File: src/rtl/output_port_controller.sv
// rtl/output_port_controller.sv - router output port: grant lock, input pop, one-entry output register
module output_port_controller #(
    parameter int DATA_WIDTH = 34
) (
    input  logic                  clk,
    input  logic                  rst,
    input  logic [2:0]            rr_priority_to_cs_i,
    input  logic                  grant_valid_i,
    input  logic [DATA_WIDTH-1:0] flit_n_i,
    input  logic [DATA_WIDTH-1:0] flit_s_i,
    input  logic [DATA_WIDTH-1:0] flit_w_i,
    input  logic [DATA_WIDTH-1:0] flit_e_i,
    input  logic [DATA_WIDTH-1:0] flit_l_i,
    input  logic                  valid_n_i,
    input  logic                  valid_s_i,
    input  logic                  valid_w_i,
    input  logic                  valid_e_i,
    input  logic                  valid_l_i,
    output logic                  pop_n_o,
    output logic                  pop_s_o,
    output logic                  pop_w_o,
    output logic                  pop_e_o,
    output logic                  pop_l_o,
    output logic [DATA_WIDTH-1:0] flit_o,
    output logic                  valid_o,
    input  logic                  ready_i,
    output logic [4:0]            sel_o,
    output logic                  rr_change_order_o,
    output logic                  busy_o,
    output logic                  proto_err_o
);

    typedef enum logic {S_IDLE, S_ACTIVE} state_t;

    state_t                r_state;
    state_t                w_state_next;
    logic [4:0]            r_sel;
    logic [DATA_WIDTH-1:0] r_flit;
    logic                  r_valid;
    logic                  r_rr_change;
    logic                  r_busy;
    logic                  r_proto_err;
    logic                  r_first;

    logic [4:0]            w_grant_sel;
    logic [DATA_WIDTH-1:0] w_grant_flit;
    logic                  w_grant_vld;
    logic                  w_code_ok;
    logic                  w_grant_live;
    logic                  w_accept;
    logic                  w_grant_err;
    logic [DATA_WIDTH-1:0] w_act_flit;
    logic                  w_act_vld;
    logic                  w_xfer;
    logic                  w_act_head;
    logic                  w_act_last;
    logic [4:0]            w_pop;

    // Grant decode used only while IDLE; codes 5-7 fall to the default.
    always_comb begin
        w_grant_sel  = 5'b00000;
        w_grant_flit = '0;
        w_grant_vld  = 1'b0;
        case (rr_priority_to_cs_i)
            3'd0: begin w_grant_sel = 5'b10000; w_grant_flit = flit_n_i; w_grant_vld = valid_n_i; end
            3'd1: begin w_grant_sel = 5'b01000; w_grant_flit = flit_s_i; w_grant_vld = valid_s_i; end
            3'd2: begin w_grant_sel = 5'b00100; w_grant_flit = flit_w_i; w_grant_vld = valid_w_i; end
            3'd3: begin w_grant_sel = 5'b00010; w_grant_flit = flit_e_i; w_grant_vld = valid_e_i; end
            3'd4: begin w_grant_sel = 5'b00001; w_grant_flit = flit_l_i; w_grant_vld = valid_l_i; end
            default: ;
        endcase
    end

    assign w_code_ok    = (rr_priority_to_cs_i <= 3'd4);
    // The arbiter has not yet seen the completion pulse, so its grant is stale.
    assign w_grant_live = (r_state == S_IDLE) && grant_valid_i && !r_rr_change;
    assign w_accept     = w_grant_live && w_code_ok && w_grant_vld && w_grant_flit[DATA_WIDTH-1];
    assign w_grant_err  = w_grant_live && (!w_code_ok || (w_grant_vld && !w_grant_flit[DATA_WIDTH-1]));

    assign w_act_flit = ({DATA_WIDTH{r_sel[4]}} & flit_n_i) |
                        ({DATA_WIDTH{r_sel[3]}} & flit_s_i) |
                        ({DATA_WIDTH{r_sel[2]}} & flit_w_i) |
                        ({DATA_WIDTH{r_sel[1]}} & flit_e_i) |
                        ({DATA_WIDTH{r_sel[0]}} & flit_l_i);
    assign w_act_vld  = |(r_sel & {valid_n_i, valid_s_i, valid_w_i, valid_e_i, valid_l_i});
    assign w_xfer     = (r_state == S_ACTIVE) && w_act_vld && (!r_valid || ready_i);
    assign w_act_head = w_act_flit[DATA_WIDTH-1];
    assign w_act_last = w_act_flit[DATA_WIDTH-2];

    assign w_pop   = (rst || !w_xfer) ? 5'b00000 : r_sel;
    assign pop_n_o = w_pop[4];
    assign pop_s_o = w_pop[3];
    assign pop_w_o = w_pop[2];
    assign pop_e_o = w_pop[1];
    assign pop_l_o = w_pop[0];

    always_comb begin
        w_state_next = r_state;
        case (r_state)
            S_IDLE:   if (w_accept) w_state_next = S_ACTIVE;
            S_ACTIVE: if (w_xfer && w_act_last) w_state_next = S_IDLE;
            default:  w_state_next = S_IDLE;
        endcase
    end

    always_ff @(posedge clk) begin
        if (rst) r_state <= S_IDLE;
        else     r_state <= w_state_next;
    end

    always_ff @(posedge clk) begin
        if (rst) begin
            r_sel       <= 5'b00000;
            r_flit      <= '0;
            r_valid     <= 1'b0;
            r_rr_change <= 1'b0;
            r_busy      <= 1'b0;
            r_proto_err <= 1'b0;
            r_first     <= 1'b0;
        end else begin
            r_rr_change <= 1'b0;
            r_busy      <= (w_state_next == S_ACTIVE);
            if (w_accept) begin
                r_sel   <= w_grant_sel;
                r_first <= 1'b1;
            end
            if (w_xfer) begin
                r_flit  <= w_act_flit;
                r_valid <= 1'b1;
                r_first <= 1'b0;
                if (w_act_head && !r_first) r_proto_err <= 1'b1;
                if (w_act_last) begin
                    r_sel       <= 5'b00000;
                    r_rr_change <= 1'b1;
                end
            end else if (ready_i) begin
                r_valid <= 1'b0;
            end
            if (w_grant_err) r_proto_err <= 1'b1;
        end
    end

    assign flit_o            = r_flit;
    assign valid_o           = r_valid;
    assign sel_o             = r_sel;
    assign rr_change_order_o = r_rr_change;
    assign busy_o            = r_busy;
    assign proto_err_o       = r_proto_err;

endmodule

File: config.mk
export PLATFORM = asap7
export DESIGN_NAME = output_port_controller
export DESIGN_NICKNAME = d
export VERILOG_FILES = /design/src/rtl/output_port_controller.sv
export SDC_FILE = /design/constraint.sdc
export NUM_CORES = 1
export LEC_CHECK = 0
export ABC_AREA = 1
export BUFFER_PORTS_ARGS = -buffer_cell BUFx2_ASAP7_75t_R
export CORE_ASPECT_RATIO = 0.75
export CORE_UTILIZATION = 40
export CORNER = WC
export CTS_BUF_LIST = BUFx8_ASAP7_75t_R
export DETAILED_ROUTE_END_ITERATION = 12
export PLACE_DENSITY = 0.75
export SYNTH_ARGS = -nofsm -noshare
export SYNTH_HDL_FRONTEND = slang
export SYNTH_SLANG_ARGS = --single-unit
File: constraint.sdc
# times in ps, capacitances in fF
create_clock -name clk -period 840 [get_ports clk]
set_input_delay 126 -clock clk [delete_from_list [all_inputs] [get_ports clk]]
set_output_delay 126 -clock clk [all_outputs]
set_load 0.5 [all_outputs]
# Word-level counts from Yosys, hierarchy flattened
# Cells that the tools add are included.
# Widths: inputs -> output; s select.
# word_totals
wordCells	68
reg_bits	44
out_inout_bits	48
input_bits	182
# op_classes
n_eq_ne	4
muxes	16
n_reduce_logical	28
order_cmp	1
bitwise	12
# op_table
op	n
$and 34x34->34	5
$pmux 34 s5	1
$or 34x34->34	4
$pmux 5 s5	1
$mux 5	4
$logic_and 1x1->1	11
$mux 1	8
$eq 3x2->1 const B	2
$logic_not 1->1	6
$reduce_bool 2->1	3
$and 5x5->5	1
$pmux 1 s5	1
$reduce_or 5->1	1
$reduce_or 2->1	2
$eq 3x1->1 const B	1
$eq 3x3->1 const B	1
$le 3x3->1 const B	1
$logic_not 3->1	1
$logic_or 1x1->1	3
$not 1->1	2
$pmux 1 s2	1
$reduce_and 2->1	1

# Longest topological paths before layout
# Gate-level depths: netlist (run 1).
# logic_depth
depth_word	9
depth_mapped	10
depth_no_buf	9

# Least setup slack after synthesis (run 1)
# OpenSTA, ideal clock, no wires.
# synth_timing
kind	reg2out
from	register r_sel[1] (netlist: sel_o[1])
to	output port pop_e_o
path_stages_with_launch	9
t_required_ps	714.0
t_arrival_ps	359.3
path_buffers	1
slack_ps	354.7
path_cell_list	DFFHQNx1 INVx3 AOI22x1 OAI21x1 OAI21x1 INVx2 NAND2x2 BUFx3 NOR2x1
# synth_via
elab_chain_len	7
# synth_lines
item	line_no	text
start: declaration	37	logic [4:0] r_sel;
start signal: assignment	124	r_sel <= w_grant_sel;
$and 5x5->5	85	assign w_act_vld = |(r_sel & {valid_n_i, valid_s_i, valid_w_i, valid_e_i, valid_l_i});
$reduce_or 5->1	85	
$logic_and 1x1->1 (2 in a row)	86	assign w_xfer = (r_state == S_ACTIVE) && w_act_vld && (!r_valid || ready_i);
$logic_not 1->1	90	assign w_pop = (rst || !w_xfer) ? 5'b00000 : r_sel;
$logic_or 1x1->1	90	
$mux 5 *	90	
end: declaration	22	output logic pop_e_o,
# Every way passes the cells marked *; elsewhere a longest branch is shown, timed or not.

# Worst setup path in the final report (run 1)
# layout_timing
from	register r_sel[0] (netlist: sel_o[0])
to	output port pop_w_o
# layout_via
elab_chain_len	7
# layout_lines
item	line_no	text
$and 5x5->5	85	
$reduce_or 5->1	85	
$logic_and 1x1->1 (2 in a row)	86	
$logic_not 1->1	90	
$logic_or 1x1->1	90	
$mux 5	90	
end: declaration	21	output logic pop_w_o,
# Every way passes these cells.

==> run_results.csv, run 1 <==
group,metric,value,unit
status,status,"completed",
critical_path,critical_path_class,"reg -> out",
floorplan,num_io_pins,230,
routing,drc,0,
yosys,syn_nets,513,
clock_tree,clock_latency,69,ps
yosys,synth_area,46.3,um^2
yosys,yosys_warnings,1,
yosys,synth_comb_area_leader,"compound AO/OA/AOI/OAI gates",
timing,finalSetupTns,0,ps
timing,setup_viol,0,
yosys,synth-compound-area-share,0.481,
yosys,synth_xor_xnor_area_share,0,
clock_tree,clock-sinks,44,
cells_and_area,layout-drive-gt1-share,0.480,
clock_tree,cts_buffer_depth,2,
global_route,grt_util_all_layers,0.100,
placement,dpl_worst_slack,206,ps
placement,place_congestion,0.588,
yosys,seq_area_frac_synth,0.277,
yosys,synth_cell_types,28,
power,powerDensity,1830,nW/um^2
yosys,synth_top_area_share,0.277,
yosys,netlist_instances,331,
global_route,grt_pass1_wl,2.09,mm
placement,place_inst,608,
timing,clock_skew,4.49,ps
timing,whs,77.0,ps
routing,wl_per_cell,2.21,um
critical_path,cp_max_fo,36,
timing,slew_viol_final,0,
floorplan,start_util,0.408,
clock_tree,cts_tree,"built",
clock_tree,cts_setup_buffers,0,
cells_and_area,stdcell_count,616,
power,max-vdd-ir-drop,811,uV
global_route,use_m3,0.171,
global_route,gr-max-usage-layer,"M2",
cells_and_area,nFillCells,607,
yosys,async_reset_ff_frac,0,
yosys,yosys-top-cells-count,"AO22x1, INVx1, DFFHQNx1",
timing,finalWorstSetupSlack,135,ps
power,p_leak,770,nW
cells_and_area,seq_area,12.8,um^2
yosys,yosys.area_share.simple,0.129,
timing,max_freq,1420,MHz
placement,portBuffers,229,
floorplan,die_w,14.4,um
yosys,synth_seq_cells,44,
placement,dp_hpwl,1.11,mm
job,cap_violations,0,
clock_tree,htree_levels,2,
floorplan,rows,34,
clock_tree,cts_made_buffers,5,
cells_and_area,nNetsFinal,729,
yosys,yosys-top-cells-area,"DFFHQNx1, AO22x1, AOI211x1",
timing,post-route-period-util,0.839,
yosys,yosysTopAreaCell,"DFFHQNx1",
floorplan,die_y,11.3,um
floorplan,coreArea,114,um^2
cells_and_area,multi_input_area,28.2,um^2
global_route,grt_start_max_net_pins,38,
global_route,grt_overflow_total,0,
power,finalPower,0.117,mW
timing,max-slew-margin-rel,0.365,
clock_tree,clockRootBuffer,"BUFx8",
clock_tree,holdBufCountCts,0,
timing,tightest_slew,203,ps
critical_path,crit_arrival,579,ps
critical_path,endpoint_kind,"output port",
routing,via_per_inst,7.03,
floorplan,die_area,163,um^2
clock_tree,ctsResizeCount,0,
yosys,synth-adder-area-share,0,
global_route,grt_pass1_vias,4454,
hold_path,hold_path.class,"reg -> reg",
routing,first_pass_iters,2,
routing,vias,4332,
timing,rsz0062_at_grt,"no",
yosys,yosysMostFrequentCell,"AO22x1",
global_route,grtUsagem4,0.0665,
yosys,yosys_most_used_dff,"DFFHQNx1",
critical_path,crit_required,714,ps
cells_and_area,areaGrowthSynthToFinish,38.1,%
cells_and_area,antenna_cells,0,
routing,wirelength,1.36,mm
timing,fin_crit,705,ps
clock_tree,cts.clk_slew.worst_paths,26,ps
critical_path,cp-start-kind,"flop",
timing,hold_viol_final,0,
routing,drt_iter0_markers,53,
yosys,syn_area_per_cell,0.140,um^2
global_route,grt_use_m2,0.222,
routing,ant_nets,0,
==> critical path, stage by stage (launching register included) <==
cell and delay, ps:
DFFHQNx1 100, INVx2 78, AOI22x1 48, OAI21x1 27, OAI21x1 43, INVx2 33
NAND2x2 88, NOR2x1 40, BUFx2 38
==> cells by family after synthesis <==
group                  after synthesis
AOI/OAI and AO/OA                  156
buffers and inverters               78
DFF                                 44
and+or+nand+nor                     53
==> layer usage <==
metal	routed length, um	up-vias
M1	-	1656
M2	510	2197
M3	533	372
M4	230	105
M5	86	2
M6	0	0
M7	0	-
==> flip-flops by register name, indices dropped and copies added, names as in the netlist <==
| register | cells |
|---|---|
| rr_change_order_o | 1 |
| r_first | 1 |
| valid_o | 1 |
| sel_o | 5 |
| busy_o | 1 |
| proto_err_o | 1 |
| flit_o | 34 |
==> placed cells by master (no fill, tap or decap), types with 8 or more instances in the layout <==
cell type	instances
DFFHQNx1	44
NAND3x1	8
NOR2x1	12
INVx1	46
OAI22x1	34
AO22x1	67
BUFx2	233
NAND2x1	16
AOI211x1	35
OAI21x1	10
==> through the flow <==
stage               cell area (um^2)  utilization
global placement                62.6        0.552
finish                          63.9        0.563
detailed placement              62.6        0.552
floorplan                       46.3            -
global route                    63.9        0.563
CTS                             63.9        0.563
==> final timing paths <==
kind | cells past startpoint | slack (ps) | endpoint | startpoint
max | 8 | 135 | pop_w_o | sel_o[0]$_SDFF_PP0_
min | 1 | 77 | flit_o[12]$_SDFFE_PP0P_ | flit_o[12]$_SDFFE_PP0P_
max reg2reg | 9 | 204 | flit_o[32]$_SDFFE_PP0P_ | sel_o[0]$_SDFF_PP0_
min reg2reg | 1 | 77 | flit_o[12]$_SDFFE_PP0P_ | flit_o[12]$_SDFFE_PP0P_
==> power breakdown <==
part,switching (mW),internal (mW)
registers,0.000445,0.0496
clock network,0.0159,0.0225
logic,0.0139,0.0141
total,0.0302,0.0861
==> area by class of cell <==
class,count,share of cell area
Clock buffer,7,0.0192
Clock inverter,1,0.00114
Inverter,54,0.0402
Multi-Input combinational cell,209,0.442
Sequential cell,44,0.201
Tap cell,68,0.0310
Timing Repair Buffer,233,0.266
No activity file was read; power rests on OpenSTA's default activity.
==> run 2: changes to the inputs <==
==> constraint.sdc (replaced) <==
# times in ps, capacitances in fF
create_clock -name clk -period 650 [get_ports clk]
set_input_delay 97.5 -clock clk [delete_from_list [all_inputs] [get_ports clk]]
set_output_delay 97.5 -clock clk [all_outputs]
set_load 0.5 [all_outputs]
==> run 2 against run 1 <==
Against the previous run: critical path type unchanged; critical endpoint is now pop_n_o; sequential share of layout area down 0.055 points; sequential power up 29%; critical path depth stayed put; combinational power is 29% higher; core utilization increased by 0.15 points; count of clock-buffer cells in the layout down 1; cell count is 0.65% higher; non-clock buffer count increased by 4; via count rose by 0.21%.
==> run_results.csv, run 2 (synthesis results as in run 1) <==
group,metric,value,unit
status,status,"completed",
routing,drt_iter0_markers,80,
floorplan,rows,34,
floorplan,die_w,14.4,um
cells_and_area,final_util,0.564,
power,p_comb_frac,0.251,
cells_and_area,layout-drive-gt1-share,0.484,
clock_tree,cts_buffer_depth,2,
power,finalPower,0.147,mW
clock_tree,cts_setup_buffers,0,
critical_path,slowest_delay,104,ps
placement,place_congestion,0.592,
power,seq_power_share,0.439,
power,powerDensity,2300,nW/um^2
timing,slew_viol_final,0,
critical_path,critPathMostFrequentCell,"OAI21x1",
floorplan,start_util,0.408,
clock_tree,ctsResizeCount,0,
critical_path,crit_required,553,ps
timing,fin_crit,576,ps
clock_tree,cts_tree,"built",
clock_tree,htree_levels,2,
timing,setup_viol,0,
hold_path,whs_endpoint,"proto_err_o$_SDFFE_PP0P_",
routing,wl_m2,509,um
cells_and_area,layout_common_cells,"BUFx2, AO22x1, INVx1, DFFHQNx1, AOI211x1",
hold_path,hold_path.class,"in -> reg",
critical_path,crit_chain,"INVx3, AOI22x1, OAI21x1, OAI21x1, INVx2, NAND2x2, NOR2x1, BUFx2",
critical_path,cpMaxStageDelayCell,"DFFHQNx1",
global_route,grt_util_all_layers,0.102,
critical_path,crit_arrival,479,ps
routing,route.m4.wl,221,um
timing,max_freq,1730,MHz
timing,whs,49.8,ps
critical_path,reg2reg_to,"flit_o[32]$_SDFFE_PP0P_",
clock_tree,clockRootBuffer,"BUFx8",
global_route,grt_overflow_total,0,
critical_path,cp_max_fo,19,
timing,finalWorstSetupSlack,73.5,ps
routing,ant_nets,0,
timing,max-slew-margin-rel,0.420,
clock_tree,cts_made_buffers,5,
power,p_int,0.108,mW
floorplan,die_y,11.3,um
routing,wirelength,1.37,mm
timing,finalSetupTns,0,ps
cells_and_area,stdcell_area,64.1,um^2
placement,dp_hpwl,1.11,mm
timing,post-route-period-util,0.887,
routing,dr_wl_m3,556,um
routing,vias,4341,
job,cap_violations,0,
cells_and_area,largest_reg_flops,34,
critical_path,r2r_start,"sel_o[1]$_SDFF_PP0_",
floorplan,coreArea,114,um^2
placement,dpl_worst_slack,121,ps
power,p_clk_frac,0.310,
floorplan,num_io_pins,230,
hold_path,hp-start,"rst",
timing,tightest_slew,185,ps
power,max-vdd-ir-drop,1110,uV
placement,post_dp_cell_area,62.9,um^2
timing,rsz0062_at_grt,"no",
timing,hold_viol_final,0,
clock_tree,holdBufCountCts,0,
critical_path,r2r_setup_slack,121,ps
clock_tree,cts.clk_slew.worst_paths,25,ps
global_route,grt_pass1_vias,4470,
routing,wl_per_cell,2.22,um
global_route,grt_start_max_net_pins,37,
routing,first_pass_iters,4,
power,p_switching,0.0390,mW
clock_tree,clock-sinks,44,
power,p_leak,776,nW
routing,via_per_inst,7.00,
global_route,grt_pass1_wl,2.14,mm
cells_and_area,nNetsFinal,733,
timing,clock_skew,3.36,ps
cells_and_area,antenna_cells,0,
clock_tree,clock_latency,68,ps
cells_and_area,final_common_cell,"BUFx2",
power,swShare,0.265,
hold_path,hold_depth,2,
placement,place_inst,612,
critical_path,critical_path_class,"reg -> out",
cells_and_area,areaGrowthSynthToFinish,38.5,%
routing,drc,0,
critical_path,cp-start-kind,"flop",
critical_path,endpoint_kind,"output port",
floorplan,die_area,163,um^2
placement,portBuffers,229,
critical_path,worst_r2r_path_depth,9,
cells_and_area,stdcell_count,620,
## run 2: cell count changes in the layout (fill, tap and decap cells not counted)
cell   before  now
BUFx3       0    1
BUFx2     233  236
BUFx8       7    6
INVx3       2    1
INVx2       5    7
## run 2: how the worst max path moves through the flow
stage               slack, ps                 from  cells after the start                       to
floorplan                 193  sel_o[1]$_SDFF_PP0_                      8                  pop_e_o
global placement          130  sel_o[1]$_SDFF_PP0_                      9  flit_o[32]$_SDFFE_PP0P_
detailed placement        121  sel_o[1]$_SDFF_PP0_                      9  flit_o[32]$_SDFFE_PP0P_
CTS                        73  sel_o[1]$_SDFF_PP0_                      8                  pop_l_o
global route               54  sel_o[1]$_SDFF_PP0_                      8                  pop_n_o
finish                     74  sel_o[1]$_SDFF_PP0_                      8                  pop_n_o
## run 2: metal layers
layer,share of wire,global-route usage,vias to the layer above
M4,0.16,0.0649,114
M1,-,-,1664
M5,0.063,0.0339,0
M3,0.40,0.186,396
M6,0,0,0
M7,0,0,-
M2,0.37,0.218,2167
## run 2: final cells by class
| type | instances | area (um^2) |
|---|---|---|
| clock buffer | 6 | 1.05 |
| clock inverter | 2 | 0.117 |
| fill | 577 | 49.4 |
| inverter | 54 | 2.57 |
| multi-input combinational | 209 | 28.2 |
| sequential | 44 | 12.8 |
| tap | 68 | 1.98 |
| timing repair buffer | 237 | 17.3 |
## run 2: power by group through the flow
stage          clock network [mW]  registers (mW)  logic [mW]
6_report                   0.0457          0.0647      0.0369
5_1_grt                    0.0483          0.0647      0.0390
4_1_cts                    0.0463          0.0648      0.0371
3_5_place_dp                    0          0.0670      0.0370
3_3_place_gp                    0          0.0670      0.0366
2_1_floorplan                   0          0.0669      0.0197
## run 2: critical path: cells and delay by family (launching register included)
kind	cells	cell delay (ps)
DFF	1	104
buffers and inverters	3	126
AOI/OAI and AO/OA	3	104
and+or+nand+nor	2	72
==> run 3: changes to the inputs <==
--- a/config.mk
+++ b/config.mk
@@ -6,12 +6,14 @@
 export NUM_CORES = 1
 export LEC_CHECK = 0
 export ABC_AREA = 1
+export ABC_CLOCK_PERIOD_IN_PS = 650
 export BUFFER_PORTS_ARGS = -buffer_cell BUFx2_ASAP7_75t_R
 export CORE_ASPECT_RATIO = 0.75
 export CORE_UTILIZATION = 40
 export CORNER = WC
 export CTS_BUF_LIST = BUFx8_ASAP7_75t_R
 export DETAILED_ROUTE_END_ITERATION = 12
+export GPL_TIMING_DRIVEN = 0
 export PLACE_DENSITY = 0.75
 export SYNTH_ARGS = -nofsm -noshare
 export SYNTH_HDL_FRONTEND = slang
==> run 3 against run 2 <==
Against the previous run: cell area is 2.7% higher; clock skew is 1.1 ps higher; non-clock buffer count is 14 higher; die area stayed put; critical endpoint is now pop_e_o; largest cell class unchanged; highest routed layer unchanged.
==> run_results.csv, run 3 (synthesis results as in run 1) <==
group,metric,value,unit
status,status,"completed",
clock_tree,clock-sinks,44,
clock_tree,holdBufCountCts,0,
critical_path,r2r_setup_slack,219,ps
cells_and_area,antenna_cells,0,
timing,clock_skew,4.45,ps
floorplan,coreArea,114,um^2
placement,portBuffers,227,
routing,wl_per_cell,2.23,um
timing,finalSetupTns,0,ps
timing,tightest_slew,127,ps
cells_and_area,largest_reg_flops,34,
floorplan,die_area,163,um^2
critical_path,cp-start-kind,"flop",
placement,dp_hpwl,1.19,mm
critical_path,slowest_delay,105,ps
floorplan,rows,34,
timing,setup_viol,0,
clock_tree,htree_levels,2,
clock_tree,cts_setup_buffers,0,
routing,wirelength,1.41,mm
global_route,grt_pass1_wl,2.23,mm
power,p_clk_frac,0.284,
placement,place_congestion,0.584,
cells_and_area,layout-drive-gt1-share,0.494,
clock_tree,ctsResizeCount,0,
power,p_leak,829,nW
timing,max_freq,1640,MHz
timing,rsz0062_at_grt,"no",
timing,slew_viol_final,0,
floorplan,start_util,0.408,
cells_and_area,nNetsFinal,747,
power,seq_power_share,0.451,
global_route,grt_pass1_vias,4654,
critical_path,endpoint_kind,"output port",
routing,drt_iter0_markers,110,
clock_tree,cts_buffer_depth,2,
clock_tree,cts_made_buffers,5,
critical_path,crit_arrival,512,ps
routing,drc,0,
power,p_int,0.104,mW
timing,hold_viol_final,0,
timing,fin_crit,610,ps
power,p_switching,0.0384,mW
cells_and_area,final_common_cell,"BUFx2",
job,cap_violations,0,
timing,finalWorstSetupSlack,40.5,ps
routing,vias,4365,
cells_and_area,areaGrowthSynthToFinish,42.2,%
global_route,grt_util_all_layers,0.107,
timing,max-slew-margin-rel,0.602,
timing,post-route-period-util,0.938,
floorplan,die_w,14.4,um
floorplan,num_io_pins,230,
power,max-vdd-ir-drop,947,uV
clock_tree,cts.clk_slew.worst_paths,25,ps
cells_and_area,nFillCells,596,
critical_path,cpMaxStageDelayCell,"DFFHQNx1",
critical_path,critPathMostFrequentCell,"OAI21x1",
clock_tree,cts_tree,"built",
placement,place_inst,626,
routing,first_pass_iters,4,
clock_tree,clockRootBuffer,"BUFx8",
floorplan,die_y,11.3,um
hold_path,hold_path.class,"in -> reg",
routing,ant_nets,0,
cells_and_area,layout_common_cells,"BUFx2, AO22x1, INVx1, DFFHQNx1, AOI211x1",
cells_and_area,seq_area,12.8,um^2
critical_path,cp_max_fo,10,
placement,dpl_worst_slack,117,ps
global_route,grt_overflow_total,0,
power,p_comb_frac,0.265,
cells_and_area,stdcell_count,633,
critical_path,crit_required,553,ps
power,swShare,0.267,
clock_tree,clock_latency,69,ps
global_route,grt_start_max_net_pins,13,
routing,via_per_inst,6.90,
critical_path,crit_chain,"INVx3, AOI22x1, OAI21x1, OAI21x1, INVx2, NAND2x2, BUFx3, NOR2x1, BUFx2",
cells_and_area,multi_input_area,28.2,um^2
critical_path,critical_path_class,"reg -> out",
power,powerDensity,2180,nW/um^2
==> run 3: path summary, 6_finish.rpt <==
path / start / cells after the start / endpoint
setup / recovery: sel_o[1]$_SDFF_PP0_ / 9 / pop_e_o
hold / removal: rst / 2 / proto_err_o$_SDFFE_PP0P_
setup reg to reg: sel_o[1]$_SDFF_PP0_ / 9 / flit_o[25]$_SDFFE_PP0P_
hold reg to reg: flit_o[20]$_SDFFE_PP0P_ / 1 / flit_o[20]$_SDFFE_PP0P_
==> run 3: metal layers <==
layer  vias to the layer above  track usage  routed length [um]
M7                           -            0                   0
M5                           0       0.0379                  97
M6                           0            0                   0
M3                         322        0.193                 570
M4                         109       0.0663                 199
M2                        2243        0.228                 545
M1                        1691            -                   -
==> run 3: per-stage QoR <==
step | total power [mW] | util | hold WS (ps) | instance area, um^2
final | 0.144 | 0.580 | 48.8 | 65.8
after global placement | 0.105 | 0.571 | 76.3 | 64.8
after detailed placement | 0.105 | 0.571 | 76.9 | 64.8
after global routing | 0.149 | 0.580 | 47.9 | 65.8
after floorplan | 0.0866 | - | 74.7 | 46.3
after CTS | 0.145 | 0.580 | 48.0 | 65.8
==> run 3: layout make-up <==
class	instances	area share
clock buffers	5	0.0133
multi-input cells	209	0.429
well taps	68	0.0301
inverters	54	0.0390
flip-flops and latches	44	0.195
plain buffers	24	0.0401
repair buffers	227	0.252
clock inverters	2	0.00155
==> run 3: power by group through the flow <==
| stage | clock network, mW | logic [mW] | registers, mW |
|---|---|---|---|
| 2_1_floorplan | 0 | 0.0197 | 0.0669 |
| 3_3_place_gp | 0 | 0.0377 | 0.0669 |
| 3_5_place_dp | 0 | 0.0381 | 0.0669 |
| 4_1_cts | 0.0418 | 0.0382 | 0.0647 |
| 5_1_grt | 0.0437 | 0.0402 | 0.0647 |
| 6_report | 0.0407 | 0.0381 | 0.0647 |
==> run 3: critical path, delay by kind of cell (launching register included) <==
family	cells	cell delay (ps)
AOI/OAI and AO/OA	3	102
buffers and inverters	4	170
DFF	1	105
and+or+nand+nor	2	63
